[src/rtl/alu32_pkg.sv]
// Shared definitions for the alu32 write-back path: condition codes,
// NZCV bit positions and datapath width.
package alu32_pkg;

   localparam int ALU_W = 32;

   localparam logic [3:0] COND_EQ = 4'b0000;
   localparam logic [3:0] COND_NE = 4'b0001;
   localparam logic [3:0] COND_CS = 4'b0010;
   localparam logic [3:0] COND_CC = 4'b0011;
   localparam logic [3:0] COND_MI = 4'b0100;
   localparam logic [3:0] COND_PL = 4'b0101;
   localparam logic [3:0] COND_VS = 4'b0110;
   localparam logic [3:0] COND_VC = 4'b0111;
   localparam logic [3:0] COND_HI = 4'b1000;
   localparam logic [3:0] COND_LS = 4'b1001;
   localparam logic [3:0] COND_GE = 4'b1010;
   localparam logic [3:0] COND_LT = 4'b1011;
   localparam logic [3:0] COND_GT = 4'b1100;
   localparam logic [3:0] COND_LE = 4'b1101;
   localparam logic [3:0] COND_AL = 4'b1110;
   localparam logic [3:0] COND_NV = 4'b1111;

   localparam int NZCV_N = 3;
   localparam int NZCV_Z = 2;
   localparam int NZCV_C = 1;
   localparam int NZCV_V = 0;

endpackage

[src/rtl/alu32_cond_eval.sv]
// Combinational condition-code check of a 4-bit cond against the NZCV flags.
module alu32_cond_eval
   import alu32_pkg::*;
(
   input  logic [3:0] i_cond,
   input  logic [3:0] i_nzcv,
   output logic       o_pass
);

   logic w_n;
   logic w_z;
   logic w_c;
   logic w_v;

   assign w_n = i_nzcv[NZCV_N];
   assign w_z = i_nzcv[NZCV_Z];
   assign w_c = i_nzcv[NZCV_C];
   assign w_v = i_nzcv[NZCV_V];

   always_comb begin
      o_pass = 1'b0;
      case (i_cond)
         COND_EQ: o_pass = w_z;
         COND_NE: o_pass = !w_z;
         COND_CS: o_pass = w_c;
         COND_CC: o_pass = !w_c;
         COND_MI: o_pass = w_n;
         COND_PL: o_pass = !w_n;
         COND_VS: o_pass = w_v;
         COND_VC: o_pass = !w_v;
         COND_HI: o_pass = w_c && !w_z;
         COND_LS: o_pass = !w_c || w_z;
         COND_GE: o_pass = (w_n == w_v);
         COND_LT: o_pass = (w_n != w_v);
         COND_GT: o_pass = !w_z && (w_n == w_v);
         COND_LE: o_pass = w_z || (w_n != w_v);
         COND_AL: o_pass = 1'b1;
         COND_NV: o_pass = 1'b0;
         default: o_pass = 1'b0;
      endcase
   end

endmodule

[src/rtl/alu32_flag_stage.sv]
// Conditional flag write-back stage: evaluates cond against NZCV, updates the
// flags on taken ops and forwards every result through a small output buffer.
module alu32_flag_stage
   import alu32_pkg::*;
#(
   parameter int DEPTH = 2,
   parameter int CNT_W = 16
)
(
   input  logic             clk,
   input  logic             reset_n,
   input  logic             in_valid,
   output logic             in_ready,
   input  logic [ALU_W-1:0] in_result,
   input  logic             in_c,
   input  logic             in_n,
   input  logic             in_z,
   input  logic             in_v,
   input  logic [3:0]       in_cond,
   input  logic             in_flag_we,
   output logic             out_valid,
   input  logic             out_ready,
   output logic [ALU_W-1:0] out_result,
   output logic             out_taken,
   output logic [3:0]       nzcv,
   output logic [CNT_W-1:0] taken_cnt,
   output logic [CNT_W-1:0] skip_cnt
);

   localparam int PTR_W = $clog2(DEPTH);
   localparam logic [PTR_W:0] DEPTH_C = (PTR_W+1)'(DEPTH);

   logic [ALU_W-1:0] r_mem_result [DEPTH];
   logic             r_mem_taken  [DEPTH];
   logic [PTR_W-1:0] r_wr_ptr;
   logic [PTR_W-1:0] r_rd_ptr;
   logic [PTR_W:0]   r_count;
   logic [3:0]       r_nzcv;
   logic [CNT_W-1:0] r_taken_cnt;
   logic [CNT_W-1:0] r_skip_cnt;
   logic             r_rst_done;

   logic w_pass;
   logic w_push;
   logic w_pop;

   alu32_cond_eval u_cond_eval (
      .i_cond (in_cond),
      .i_nzcv (r_nzcv),
      .o_pass (w_pass)
   );

   // r_rst_done keeps in_ready low while reset is held, without a reset_n comb path.
   assign in_ready   = r_rst_done && (r_count < DEPTH_C);
   assign out_valid  = (r_count != '0);
   assign w_push     = in_valid && in_ready;
   assign w_pop      = out_valid && out_ready;
   assign out_result = r_mem_result[r_rd_ptr];
   assign out_taken  = r_mem_taken[r_rd_ptr];
   assign nzcv       = r_nzcv;
   assign taken_cnt  = r_taken_cnt;
   assign skip_cnt   = r_skip_cnt;

   always_ff @(posedge clk) begin
      if (!reset_n) begin
         r_wr_ptr   <= '0;
         r_rd_ptr   <= '0;
         r_count    <= '0;
         r_rst_done <= 1'b0;
         for (int i = 0; i < DEPTH; i++) begin
            r_mem_result[i] <= '0;
            r_mem_taken[i]  <= 1'b0;
         end
      end else begin
         r_rst_done <= 1'b1;
         if (w_push) begin
            r_mem_result[r_wr_ptr] <= in_result;
            r_mem_taken[r_wr_ptr]  <= w_pass;
            r_wr_ptr               <= r_wr_ptr + PTR_W'(1);
         end
         if (w_pop) begin
            r_rd_ptr <= r_rd_ptr + PTR_W'(1);
         end
         if (w_push && !w_pop) begin
            r_count <= r_count + (PTR_W+1)'(1);
         end else if (!w_push && w_pop) begin
            r_count <= r_count - (PTR_W+1)'(1);
         end
      end
   end

   always_ff @(posedge clk) begin
      if (!reset_n) begin
         r_nzcv      <= 4'b0000;
         r_taken_cnt <= '0;
         r_skip_cnt  <= '0;
      end else if (w_push) begin
         if (w_pass) begin
            if (in_flag_we) begin
               r_nzcv <= {in_n, in_z, in_c, in_v};
            end
            if (r_taken_cnt != '1) begin
               r_taken_cnt <= r_taken_cnt + CNT_W'(1);
            end
         end else if (r_skip_cnt != '1) begin
            r_skip_cnt <= r_skip_cnt + CNT_W'(1);
         end
      end
   end

endmodule

[config.mk]
export PLATFORM = asap7
export DESIGN_NAME = alu32_flag_stage
export DESIGN_NICKNAME = d
export VERILOG_FILES = /design/src/rtl/alu32_pkg.sv /design/src/rtl/alu32_cond_eval.sv /design/src/rtl/alu32_flag_stage.sv
export SDC_FILE = /design/constraint.sdc
export NUM_CORES = 1
export LEC_CHECK = 0
export ABC_AREA = 1
export BUFFER_PORTS_ARGS = -buffer_cell BUFx2_ASAP7_75t_R
export CORE_MARGIN = 0.75
export CORE_UTILIZATION = 30
export CORNER = WC
export DETAILED_ROUTE_END_ITERATION = 12
export GPL_TIMING_DRIVEN = 0
export PLACE_DENSITY = 0.61
export SLEW_MARGIN = 40
export SYNTH_ARGS = -nofsm -noshare
export SYNTH_HDL_FRONTEND = slang
export SYNTH_SLANG_ARGS = --single-unit
[constraint.sdc]
# times in ps, capacitances in fF
create_clock -name clk -period 670 [get_ports clk]
set_clock_uncertainty 15 [all_clocks]
set_input_delay 67 -clock clk [delete_from_list [all_inputs] [get_ports clk]]
set_output_delay 67 -clock clk [all_outputs]
set_load 1 [all_outputs]
# Word-level counts from Yosys, hierarchy flattened
# Memory sizes are Yosys's and may differ from the RTL's. A register that Yosys moved wholly into a read port is not among the register bits.
# Cells that the tools add are included.
[op_classes] n_addsub=6 order_cmp=1 n_eq_ne=19 muxes=18 bitwise_logic=1 reduce_logical=23
[op_table] cell="$add A16 B1 Y16 const B" n=2
[op_table] cell="$eq A4 B4 Y1 const B" n=8
[op_table] cell="$mux W32" n=1
[op_table] cell="$ne A16 B16 Y1 const B" n=2
[op_table] cell="$reduce_or A32 Y1" n=1
[op_table] cell="$eq A4 B3 Y1 const B" n=4
[op_table] cell="$pmux W1 S16" n=1
[op_table] cell="$mux W1" n=14
[op_table] cell="$reduce_and A3 Y1" n=3
[op_table] cell="$eq A4 B2 Y1 const B" n=2
[op_table] cell="$logic_and A1 B1 Y1" n=7
[op_table] cell="$logic_not A1 Y1" n=6
[op_table] cell="$eq A4 B1 Y1 const B" n=1
[op_table] cell="$logic_not A4 Y1" n=1
[op_table] cell="$mux W2" n=2
[op_table] cell="$reduce_bool A2 Y1" n=2
[op_table] cell="$add A1 B1 Y1 const B" n=2
[op_table] cell="$add A2 B1 Y2 const B" n=1
[op_table] cell="$logic_or A1 B1 Y1" n=2
[op_table] cell="$lt A2 B2 Y1 const B" n=1
[op_table] cell="$sub A2 B1 Y2 const B" n=1
[op_table] cell="$eq A1 B1 Y1" n=1
[op_table] cell="$ne A1 B1 Y1" n=1
[op_table] cell="$not A1 Y1" n=1
[op_table] cell="$reduce_or A1 Y1" n=1
[word_totals] regBits=41 mem_bits_rw=66 in_bits=45 output_inout_bits=71 memories=2
[memory_table] memory="r_mem_result" words=2 word_bits=32 rd=1 rd_ports_with_merged_regs=1 write_ports=2 line_no="alu32_flag_stage.sv:33" source="logic [ALU_W-1:0] r_mem_result [DEPTH];"
[memory_table] memory="r_mem_taken" words=2 word_bits=1 rd=1 rd_ports_with_merged_regs=1 write_ports=2 line_no="alu32_flag_stage.sv:34" source="logic r_mem_taken [DEPTH];"

# Longest topological paths before layout
# Gate-level depths: netlist of the first run.
[logic_depth] word_depth=8 ltp_mapped=13 ltp_nobuf=11

# Modules after synthesis
# Synthesis of the first run repeated with hierarchy kept, for this count alone.
[unflattened] cells_unflattened=658 hier_area_um2=82.144
[by_module_without_submodules] module="alu32_flag_stage" instances=1 cells_each=611 area_per_inst_um2=77.638 seq_area_each_um2=31.493
[by_module_without_submodules] module="alu32_cond_eval" instances=1 cells_each=47 area_per_inst_um2=4.505 seq_area_each_um2=0.000

# Worst setup path after synthesis of the first run
# OpenSTA, ideal clock, no wires.
[synth_path] path_type="register to register" startpoint="register r_skip_cnt[0], in the netlist skip_cnt[0]" endpoint="register r_skip_cnt[7], in the netlist skip_cnt[7]" t_arrival_ps=450.6 required_time_ps=644.1 setup_slack_ps=193.6 stages_incl_launch_ff=11 synth_period_minus_slack_ps=476.4 cell_sequence="DFFHQNx1 > NOR2x1 > NAND3x1 > NOR3x1 > NAND3x1 > NOR2x1 > NAND2x1 > NAND2x2 > BUFx6f > NAND2x1 > AOI21x1"
[synth_between] elab_chain_cells=2
[synth_rtl] item="start: declaration" line_no="alu32_flag_stage.sv:40" source="logic [CNT_W-1:0] r_skip_cnt;"
[synth_rtl] item="start signal: assignment" line_no="alu32_flag_stage.sv:106" source="r_skip_cnt <= r_skip_cnt + CNT_W'(1);"
[synth_rtl] item="branches (longest 2 deep; another with $add A16 B1 Y16)"
# Several ways; the timed one is not identified.
# A chain may end at the register's enable or synchronous reset.

# Worst setup path after layout of the first run
[layout_path] startpoint="register r_nzcv[0], in the netlist nzcv[0]" endpoint="register r_taken_cnt[5], in the netlist taken_cnt[5]"
[layout_between] elab_chain_cells=4
[layout_rtl] item="start: declaration" line_no="alu32_flag_stage.sv:38" source="logic [3:0] r_nzcv;"
[layout_rtl] item="start signal: assignment" line_no="alu32_flag_stage.sv:100" source="r_nzcv <= {in_n, in_z, in_c, in_v};"
[layout_rtl] item="$ne A1 B1 Y1 / $eq A1 B1 Y1 (equally long branches)"
[layout_rtl] item="$logic_or A1 B1 Y1 / $logic_and A1 B1 Y1 (equally long branches)" line_no="alu32_cond_eval.sv:36, alu32_cond_eval.sv:35"
[layout_rtl] item="$pmux W1 S16 (*)" line_no="alu32_cond_eval.sv:22" source="case (i_cond)"
[layout_rtl] item="$reduce_and A3 Y1 (no source line) (*)"
[layout_rtl] item="end signal: assignment" line_no="alu32_flag_stage.sv:103" source="r_taken_cnt <= r_taken_cnt + CNT_W'(1);"
[layout_rtl] item="end: declaration" line_no="alu32_flag_stage.sv:39" source="logic [CNT_W-1:0] r_taken_cnt;"
# Every way passes the cells marked *; elsewhere a longest branch is shown, timed or not.

==> key figures, run 1 <==
Power
  • NetSw: 0.09703 mW
  • Portion of total power attributed to the clock network: 30.7%
  • Combinational share of power: 19.2%
  • Peak supply drop: 1313 µV
  • Power Dens Cells: 3011 mW/mm²
  • Sequential cell fraction of total power: 50.1%
  • Lkg Pwr: 1349 nW
  • Share of total power consumed by net switching: 30.14%
  • P_int: 0.2235 mW

STA
  • Final clock period utilization by the worst path: 78.72%
  • Number of slew-limit violations in the final report: 0
  • Min Hold Slack: 4.635 ps
  • Aggregate negative setup slack: 0 ps
  • RSZ-0062 raised after global routing: false
  • Slew at the pin closest to its max-slew limit: 125.0 ps
  • Total setup violations reported at the end of the flow: 0
  • Worst slew slack as a fraction of its limit: 60.93%
  • Hold Violations, Final: 0
  • Minimum period implied by the final worst setup slack: 527.4 ps
  • Upper clock frequency limit: 1.896 GHz

Finish
  • Synthesis-to-layout area growth: 23.41%
  • Final-stage net count: 943
  • Commonest cells after routing, fill and taps aside: BUFx2, INVx1, DFFHQNx1, NOR2x1, NAND2x1
  • Footprint of the multi-input gates: 43.57 µm²
  • Fill cell count: 1399
  • Sequential cell area: 31.49 µm²
  • Most common cell after layout, fill and taps aside: BUFx2
  • Number of antenna cells inserted: 0
  • Fraction of layout cells with a size suffix above 1: 38.32%

GRT
  • Pin count of the biggest net entering global routing: 22
  • M2 usage: 14.37%
  • Global-route M3 utilization: 12.76%
  • All-layer global routing usage: 6.321%
  • Wire length of the first global-routing pass: 2.777 mm
  • Via count of the first global-routing pass: 5822
  • Busiest metal layer after global routing: M2
  • GR M4 Demand/Resource: 2.079%
  • Leftover overflow at the end of global routing: 0

Setup path
  • Depth of the worst register-to-register path: 9
  • WP data required: 755 ps
  • Endpoint arrival time on the critical path: 612 ps
  • Crit Path Category: flop to flop
  • R2R setup slack: 143 ps
  • End of the worst register-to-register path: taken_cnt[5]
  • Crit. End Element: flop
  • Worst Setup Start Kind: flop
  • CP max FO: 10
  • Startpoint of the worst-slack reg-to-reg timing path: nzcv[0]

Logic synthesis
  • Area fraction of the dominant cell type after synthesis: 36.35%
  • Post-synthesis area per instance: 0.1238 µm²
  • Synthesized Nets: 745
  • Count of state elements after synthesis: 108
  • Yosys cell types: 30
  • Portion of the post-synthesis area used by sequential elements: 36.35%
  • Synth Cell Area: 86.63 µm²
  • Synthesis warning total: 1
  • Leading cell types by total area after synthesis: DFFHQNx1, NOR2x1, INVx1, AOI21x1, BUFx2
  • Library cell occupying the most area in the post-synthesis netlist: DFFHQNx1
  • Count of mapped cells out of synthesis: 700

Floorplanning
  • Number of primary I/O pins: 116
  • Die W: 18.49 µm
  • Num rows: 62
  • Starting Density: 30.52%
  • Die Outline Area: 342.0 µm²
  • CORE AREA: 283.8 µm²
  • Die Y-Extent: 18.49 µm

Route
  • Routed wl M4: 125 µm
  • DRC: 0
  • Antenna viol nets, final: 0
  • Total routed wirelength: 1.773 mm
  • Post-route M2 wirelength: 748 µm
  • Wire length per cell: 1.726 µm
  • Vias/cell: 6.062
  • Via total after detailed routing: 6226
  • Number of violations reported at the end of detailed-routing iteration 0: 73
  • Length of the first detailed-routing pass in iterations: 4
  • Routed M3 length: 855 µm

Placed design
  • Detailed placement HPWL: 1.294 mm
  • Port buffer count: 112
  • Placer congestion estimate: 0.5316

Clock network
  • Clock Pin Slew Worst Setup and Hold Paths: 55 ps
  • Post-CTS Setup Repair Bufs: 0
  • H-Tree Level Count: 3
  • TritonCTS clock tree: built
  • Root buffer cell: BUFx4
  • Clock tree sinks: 108
  • Buffer levels on the longest clock path: 2
  • CTS hold repair buffers: 61
  • Clock Latency Late Sink: 103 ps
  • Gates resized, CTS repair: 0
  • Clock buffer count from CTS: 9

Worst hold path
  • Hold Crit Endpoint: nzcv[2]
  • Worst min-delay path category: input pin to flop
  • Hold Crit Start: in_z
  • Worst hold path depth: 4

Run
  • MaxCap Viol Count: 0

Run status
  • Result of the run: completed
cells by family after synthesis:
logic type / after synthesis / synth area share (%)
XOR/XNOR: 26 / 4.847
flip-flops: 108 / 36.35
AO/OA/AOI/OAI: 182 / 23.80
AND/OR/NAND/NOR: 188 / 21.64
buffers and inverters: 196 / 13.36
state kept, by name (all words and copies together), names as in the netlist, named ones only:
signal	count
r_mem_taken	2
r_rst_done	1
taken_cnt	16
r_count	2
r_wr_ptr	1
nzcv	4
r_rd_ptr	1
skip_cnt	16
r_mem_result	64
worst max-delay path by stage:
stage | from | endpoint
finish | nzcv[0] | taken_cnt[5]
detailed placement | nzcv[0] | taken_cnt[6]
floorplan | skip_cnt[0] | skip_cnt[7]
CTS | nzcv[0] | taken_cnt[8]
global placement | nzcv[0] | taken_cnt[14]
global route | nzcv[0] | taken_cnt[8]
power groups by stage:
stage,sequential (mW),combinational [mW],clock (mW)
global placement,0.168,0.0565,0
detailed placement,0.168,0.0568,0
floorplan,0.168,0.0411,0
finish,0.161,0.0617,0.0988
global route,0.162,0.0656,0.106
CTS,0.162,0.0617,0.102
area by class of cell:
type | count | share of cell area (%)
multi-input cells | 396 | 40.75
flip-flops and latches | 108 | 29.46
repair buffers | 187 | 12.78
plain buffers | 70 | 5.482
inverters | 126 | 5.346
well taps | 124 | 3.382
clock inverters | 6 | 1.541
clock buffers | 10 | 1.268
worst max-delay path, stage by stage, from the launching register on:
cell	delay, ps
DFFHQNx1	125
XNOR2x1	62
NOR2x1	38
OAI21x1	27
NAND3x1	28
OAI21x1	66
NOR2x2	71
BUFx12f	53
NAND2x2	19
AOI21x1	14
routing by layer:
metal	share of wire (%)	up-vias
M7	0	-
M6	0	0
M5	2.4	0
M4	7.1	63
M3	48	253
M2	42	3300
M1	-	2610
metrics by stage:
step | power, mW | instances | instance area, µm² | worst slack [ps] | utilization (%)
finish | 0.3219 | 1027 | 106.9 | 142.6 | 37.67
global route | 0.3332 | 1027 | 106.9 | 115.9 | 37.67
CTS | 0.3249 | 1015 | 106.0 | 136.2 | 37.36
detailed placement | 0.2249 | 938 | 98.59 | 145.9 | 34.73
global placement | 0.2245 | 936 | 98.42 | 144.5 | 34.67
floorplan | 0.2088 | 700 | 86.63 | 193.6 | -
synth_stat cells:
cell,n
AO32x1,33
OAI21x1,37
NOR3x2,1
NOR2x2,4
NOR2x1,83
NAND3x1,9
NOR3x1,6
AND3x1,10
BUFx2,62
AOI21x1,39
BUFx6f,5
INVx3,1
AND3x2,1
DFFHQNx1,108
XOR2x2,24
NAND2x2,12
INVx4,1
OA21x2,5
BUFx12f,2
AO22x1,33
AO21x1,35
BUFx3,1
AND2x2,13
INVx2,9
INVx1,115
XOR2x1,1
XNOR2x1,1
OR2x2,1
AND2x4,1
NAND2x1,47
Note: power is estimated with default switching activity, not from simulation.
==> run 2: changes to the inputs <==
PLACE_DENSITY = 0.62   (was 0.61)
clock period = 480 ps   (was 670 ps; I/O delays follow)
==> run 2 against run 1 <==
  * Clock-buffer cell count rose by 2
  * Combinational power up 45%
  * Largest power group unchanged
  * Total power rose by 37%
  * Maximum frequency is 12% higher
  * Cell count grew 2.4%
  * Clock power up 29%
  * Global-route usage about the same
  * Critical path type unchanged
  * Hold slack improved by 4.7 ps
==> key figures, run 2 (same netlist as run 1, synthesis figures left out) <==
STA
  • Total setup violations reported at the end of the flow: 0
  • Hold Violations, Final: 0
  • Final clock period utilization by the worst path: 97.70%
  • Minimum period implied by the final worst setup slack: 469.0 ps
  • Upper clock frequency limit: 2.132 GHz
  • Number of slew-limit violations in the final report: 0
  • Worst slew slack as a fraction of its limit: 68.08%
  • Setup WS post-layout: 11.02 ps
  • Min Hold Slack: 9.332 ps
  • Slew at the pin closest to its max-slew limit: 102.1 ps
  • RSZ-0062 raised after global routing: true

GRT
  • All-layer global routing usage: 6.350%
  • Leftover overflow at the end of global routing: 0
  • Wire length of the first global-routing pass: 2.841 mm
  • Via count of the first global-routing pass: 6024
  • Pin count of the biggest net entering global routing: 18

Route
  • Length of the first detailed-routing pass in iterations: 4
  • Routed M3 length: 803 µm
  • Number of violations reported at the end of detailed-routing iteration 0: 79
  • Post-route M2 wirelength: 766 µm
  • Total routed wirelength: 1.751 mm
  • DRC: 0
  • Wire length per cell: 1.664 µm
  • Vias/cell: 5.949
  • Top metal layer carrying routed signals: M5
  • Routed wl M4: 136 µm
  • Via total after detailed routing: 6258
  • Antenna viol nets, final: 0

Setup path
  • WP data required: 543 ps
  • Crit Path Category: flop to flop
  • Source of the critical timing path: nzcv[0]
  • Endpoint arrival time on the critical path: 532 ps
  • Crit. End Element: flop
  • Startpoint of the worst-slack reg-to-reg timing path: nzcv[0]
  • Worst Setup Start Kind: flop
  • CP max FO: 10

Worst hold path
  • Worst min-delay path category: input pin to flop
  • Hold Crit Start: reset_n

Placed design
  • Port buffer count: 112
  • Placer congestion estimate: 0.5073
  • Placed Area: 98.59 µm²
  • Count of placed standard cells including taps: 938
  • Detailed placement HPWL: 1.273 mm
  • DP Worst Slack: -52.07 ps

Clock network
  • Clock Pin Slew Worst Setup and Hold Paths: 48 ps
  • Clock tree sinks: 108
  • Buffer levels on the longest clock path: 2
  • TritonCTS clock tree: built
  • Clock Latency Late Sink: 99 ps
  • Root buffer cell: BUFx4
  • H-Tree Level Count: 3
  • Clock buffer count from CTS: 9

Finish
  • Footprint of the multi-input gates: 43.89 µm²
  • Number of flip-flops in the largest register: 64
  • Final cell area excluding filler cells: 108.2 µm²
  • Largest Register: r_mem_result
  • Final-stage net count: 969
  • Sequential cell area: 31.49 µm²
  • Number of antenna cells inserted: 0
  • Synthesis-to-layout area growth: 24.91%
  • Layout Cells excl Fill: 1052
  • Most common cell after layout, fill and taps aside: BUFx2
  • Fraction of layout cells with a size suffix above 1: 40.30%
  • Fill cell count: 1429
  • Utilization after layout: 38.12%
  • Commonest cells after routing, fill and taps aside: BUFx2, INVx1, DFFHQNx1, NOR2x1, NAND2x1

Floorplanning
  • Die Y-Extent: 18.49 µm
  • Die W: 18.49 µm
  • CORE AREA: 283.8 µm²
  • Number of primary I/O pins: 116
  • Die Outline Area: 342.0 µm²
  • Num rows: 62
  • Starting Density: 30.52%

Power
  • Power Dens Cells: 4082 mW/mm²
  • Peak supply drop: 1497 µV
  • Lkg Pwr: 1393 nW

Run status
  • Result of the run: completed

Run
  • MaxCap Viol Count: 0
## run 2: per-stage QoR
step,setup TNS [ps],total power [mW]
6_report,0,0.4418
5_1_grt,-99.82,0.4572
4_1_cts,0,0.4453
3_5_place_dp,-1034,0.3130
3_3_place_gp,-1074,0.3125
2_1_floorplan,0,0.2911
## run 2: area by class of cell
class                           count  share of cell area [%]
Clock buffer                       12                   1.509
Sequential cell                   108                   29.10
Clock inverter                      3                  0.2964
Inverter                          126                   5.282
Tap cell                          124                   3.341
Multi-Input combinational cell    396                   40.56
Timing Repair Buffer              213                   14.43
Buffer                             70                   5.484
## run 2: worst paths after layout
path	to	slack [ps]	cells after the start
max	taken_cnt[14]	11	9
min	r_rst_done	9	4
max reg2reg	taken_cnt[14]	11	9
min reg2reg	r_mem_result[0][8]	80	2
## run 2: timing repair
| action | CTS | global route |
|---|---|---|
| setup endpoints to repair | 39 | 32 |
| hold endpoints to repair | 70 | 4 |
| pin swaps | 8 | 13 |
| setup buffers | 15 | 8 |
| hold buffers | 75 | 1 |
| gates cloned | 0 | 0 |
| resized for setup | 6 | 2 |
## run 2: power by group
part           internal (mW)  total [mW]  switching [mW]
combinational         0.0411      0.0896          0.0474
sequential             0.220       0.225         0.00428
clock                 0.0549       0.127          0.0724
total                  0.316       0.442           0.124
## run 2: layer usage
layer	GRT usage (%)	vias up
M7	0	-
M6	0	0
M5	1.489	0
M4	2.045	63
M3	12.12	283
M2	15.32	3257
M1	-	2655
## run 2: worst max-delay path, cell delays in order, from the launching register on
cell	delay, ps
DFFHQNx1	119
XNOR2x1	58
NOR2x1	33
OAI21x1	22
NAND3x1	37
OAI21x1	38
NOR2x2	36
BUFx12f	43
OAI21x1	21
AOI21x1	19
==> run 3: changes to the inputs <==
PLACE_DENSITY = 0.52   (was 0.62)
TNS_END_PERCENT = 10   (was unset)
==> run 3 against run 2 <==
  * Design area grew 1.5%
  * Wire length grew 2.3%
  * Cell count grew 1.1%
  * First-iteration DRC count grew 27%
  * Global-route usage grew 0.11 points
  * Sequential share of layout area shrank 0.44 points
  * Total power grew 1.5%
  * Setup slack gained 3.3 ps
  * Clock power grew 5%
  * Via count grew 0.74%
  * Sequential power is essentially flat
  * Register-to-register slack gained 3 ps
  * Critical endpoint is now taken_cnt[10]
==> key figures, run 3 (same netlist as run 1, synthesis figures left out) <==
Floorplanning
  • Die Y-Extent: 18.49 µm
  • Starting Density: 30.52%
  • Num rows: 62
  • Number of primary I/O pins: 116
  • Die W: 18.49 µm
  • Die Outline Area: 342.0 µm²
  • CORE AREA: 283.8 µm²

GRT
  • All-layer global routing usage: 6.455%
  • Via count of the first global-routing pass: 5951
  • Wire length of the first global-routing pass: 2.853 mm
  • Leftover overflow at the end of global routing: 0
  • Pin count of the biggest net entering global routing: 21

Finish
  • Final-stage net count: 980
  • Most common cell after layout, fill and taps aside: BUFx2
  • Synthesis-to-layout area growth: 26.84%
  • Largest Register: r_mem_result
  • Number of flip-flops in the largest register: 64
  • Final cell area excluding filler cells: 109.9 µm²
  • Fraction of layout cells with a size suffix above 1: 41.06%
  • Commonest cells after routing, fill and taps aside: BUFx2, INVx1, DFFHQNx1, NOR2x1, NAND2x1
  • Number of antenna cells inserted: 0

Power
  • NetSw: 0.1334 mW
  • Sequential cell fraction of total power: 50.1%
  • Lkg Pwr: 1424 nW
  • P_int: 0.3137 mW
  • Share of total power consumed by net switching: 29.74%
  • Portion of total power attributed to the clock network: 29.7%
  • Combinational share of power: 20.2%
  • Power Dens Cells: 4082 mW/mm²
  • Peak supply drop: 956.7 µV

Setup path
  • Crit. End Element: flop
  • Endpoint arrival time on the critical path: 530 ps
  • Slowest stage cell on the critical path: DFFHQNx1
  • Highest cell delay on the worst timing path: 95 ps
  • WP data required: 544 ps
  • CP max FO: 6
  • Cell-by-cell trace of the critical path: NOR2x1 -> AND3x2 -> NAND2x2 -> NOR2x2 -> NAND2x2 -> NOR3x2 -> NOR2x2 -> BUFx6f -> NAND2x2 -> AOI21x1
  • Worst Setup Start Kind: flop
  • Crit Path Category: flop to flop
  • Critical path's most frequent cell: NAND2x2

STA
  • Number of slew-limit violations in the final report: 0
  • Upper clock frequency limit: 2.148 GHz
  • RSZ-0062 raised after global routing: true
  • Aggregate negative setup slack: 0 ps
  • Final clock period utilization by the worst path: 97.01%
  • Total setup violations reported at the end of the flow: 0
  • Hold Violations, Final: 0
  • Minimum period implied by the final worst setup slack: 465.6 ps
  • Slew at the pin closest to its max-slew limit: 105.7 ps
  • Worst slew slack as a fraction of its limit: 66.96%

Run status
  • Result of the run: completed

Route
  • DRC: 0
  • Total routed wirelength: 1.791 mm
  • Via total after detailed routing: 6304
  • Vias/cell: 5.925
  • Length of the first detailed-routing pass in iterations: 2
  • Antenna viol nets, final: 0
  • Wire length per cell: 1.683 µm
  • Number of violations reported at the end of detailed-routing iteration 0: 100

Clock network
  • Clock buffer count from CTS: 9
  • Root buffer cell: BUFx4
  • Clock Pin Slew Worst Setup and Hold Paths: 55 ps
  • TritonCTS clock tree: built
  • Buffer levels on the longest clock path: 2
  • H-Tree Level Count: 3
  • Clock tree sinks: 108
  • Clock Latency Late Sink: 103 ps

Placed design
  • Placer congestion estimate: 0.5061
  • Port buffer count: 112
  • Detailed placement HPWL: 1.286 mm
  • Placed Area: 98.42 µm²

Run
  • MaxCap Viol Count: 0

Worst hold path
  • Worst min-delay path category: input pin to flop
## run 3: final timing paths
check | cells past startpoint | to | from | slack [ps]
setup / recovery | 10 | taken_cnt[10] | taken_cnt[1] | 14
hold / removal | 4 | r_mem_result[0][26] | in_result[26] | 9
setup reg to reg | 10 | taken_cnt[10] | taken_cnt[1] | 14
hold reg to reg | 2 | r_mem_result[0][11] | r_mem_result[0][11] | 79
## run 3: cell type report
cell class / count / area [µm²]
fillers: 1482 / 174.0
well taps: 124 / 3.616
plain buffers: 70 / 5.963
repair buffers: 224 / 16.64
multi-input cells: 396 / 43.81
inverters: 126 / 5.715
clock buffers: 10 / 1.356
flip-flops and latches: 108 / 31.49
clock inverters: 6 / 1.298
## run 3: per-layer routing
layer  vias up  wire, µm  track usage [%]
M1        2680         -                -
M2        3336       810            15.45
M3         227       826            12.66
M4          61       112            1.792
M5           0        41            1.501
M6           0         0                0
M7           -         0                0
## run 3: worst max-delay path: cells and delay by family, from the launching register on
family	cells	cell delay, ps
AND/OR/NAND/NOR	8	266
flip-flops	1	95
buffers and inverters	1	46
AO/OA/AOI/OAI	1	17
## run 3: power by group through the flow
stage               combinational [mW]  clock, mW  sequential, mW
floorplan                       0.0571          0           0.234
global placement                0.0787          0           0.234
finish                          0.0905      0.133           0.225
detailed placement              0.0785          0           0.234
CTS                             0.0900      0.137           0.225
global route                    0.0962      0.143           0.225
## run 3: what timing repair did
| action | CTS | global route |
|---|---|---|
| gates cloned | 0 | 1 |
| hold endpoints to repair | 70 | 5 |
| hold buffers | 75 | 2 |
| pin swaps | 6 | 17 |
| endpoints found under the setup margin | 43 | 36 |
| setup buffers | 20 | 12 |
| resized for setup | 5 | 7 |
## run 3: metrics by stage
| step | cells | hold WS (ps) | total power [mW] | setup WS [ps] | utilization, % |
|---|---|---|---|---|---|
| 2_1_floorplan | 700 | 16.98 | 0.2911 | 3.576 | - |
| 3_3_place_gp | 936 | 44.23 | 0.3131 | -62.28 | 34.67 |
| 3_5_place_dp | 936 | 45.25 | 0.3130 | -61.11 | 34.67 |
| 4_1_cts | 1047 | 0.2776 | 0.4517 | -5.926 | 38.15 |
| 5_1_grt | 1064 | 0.4661 | 0.4643 | -7.226 | 38.71 |
| 6_report | 1064 | 8.713 | 0.4486 | 14.36 | 38.71 |
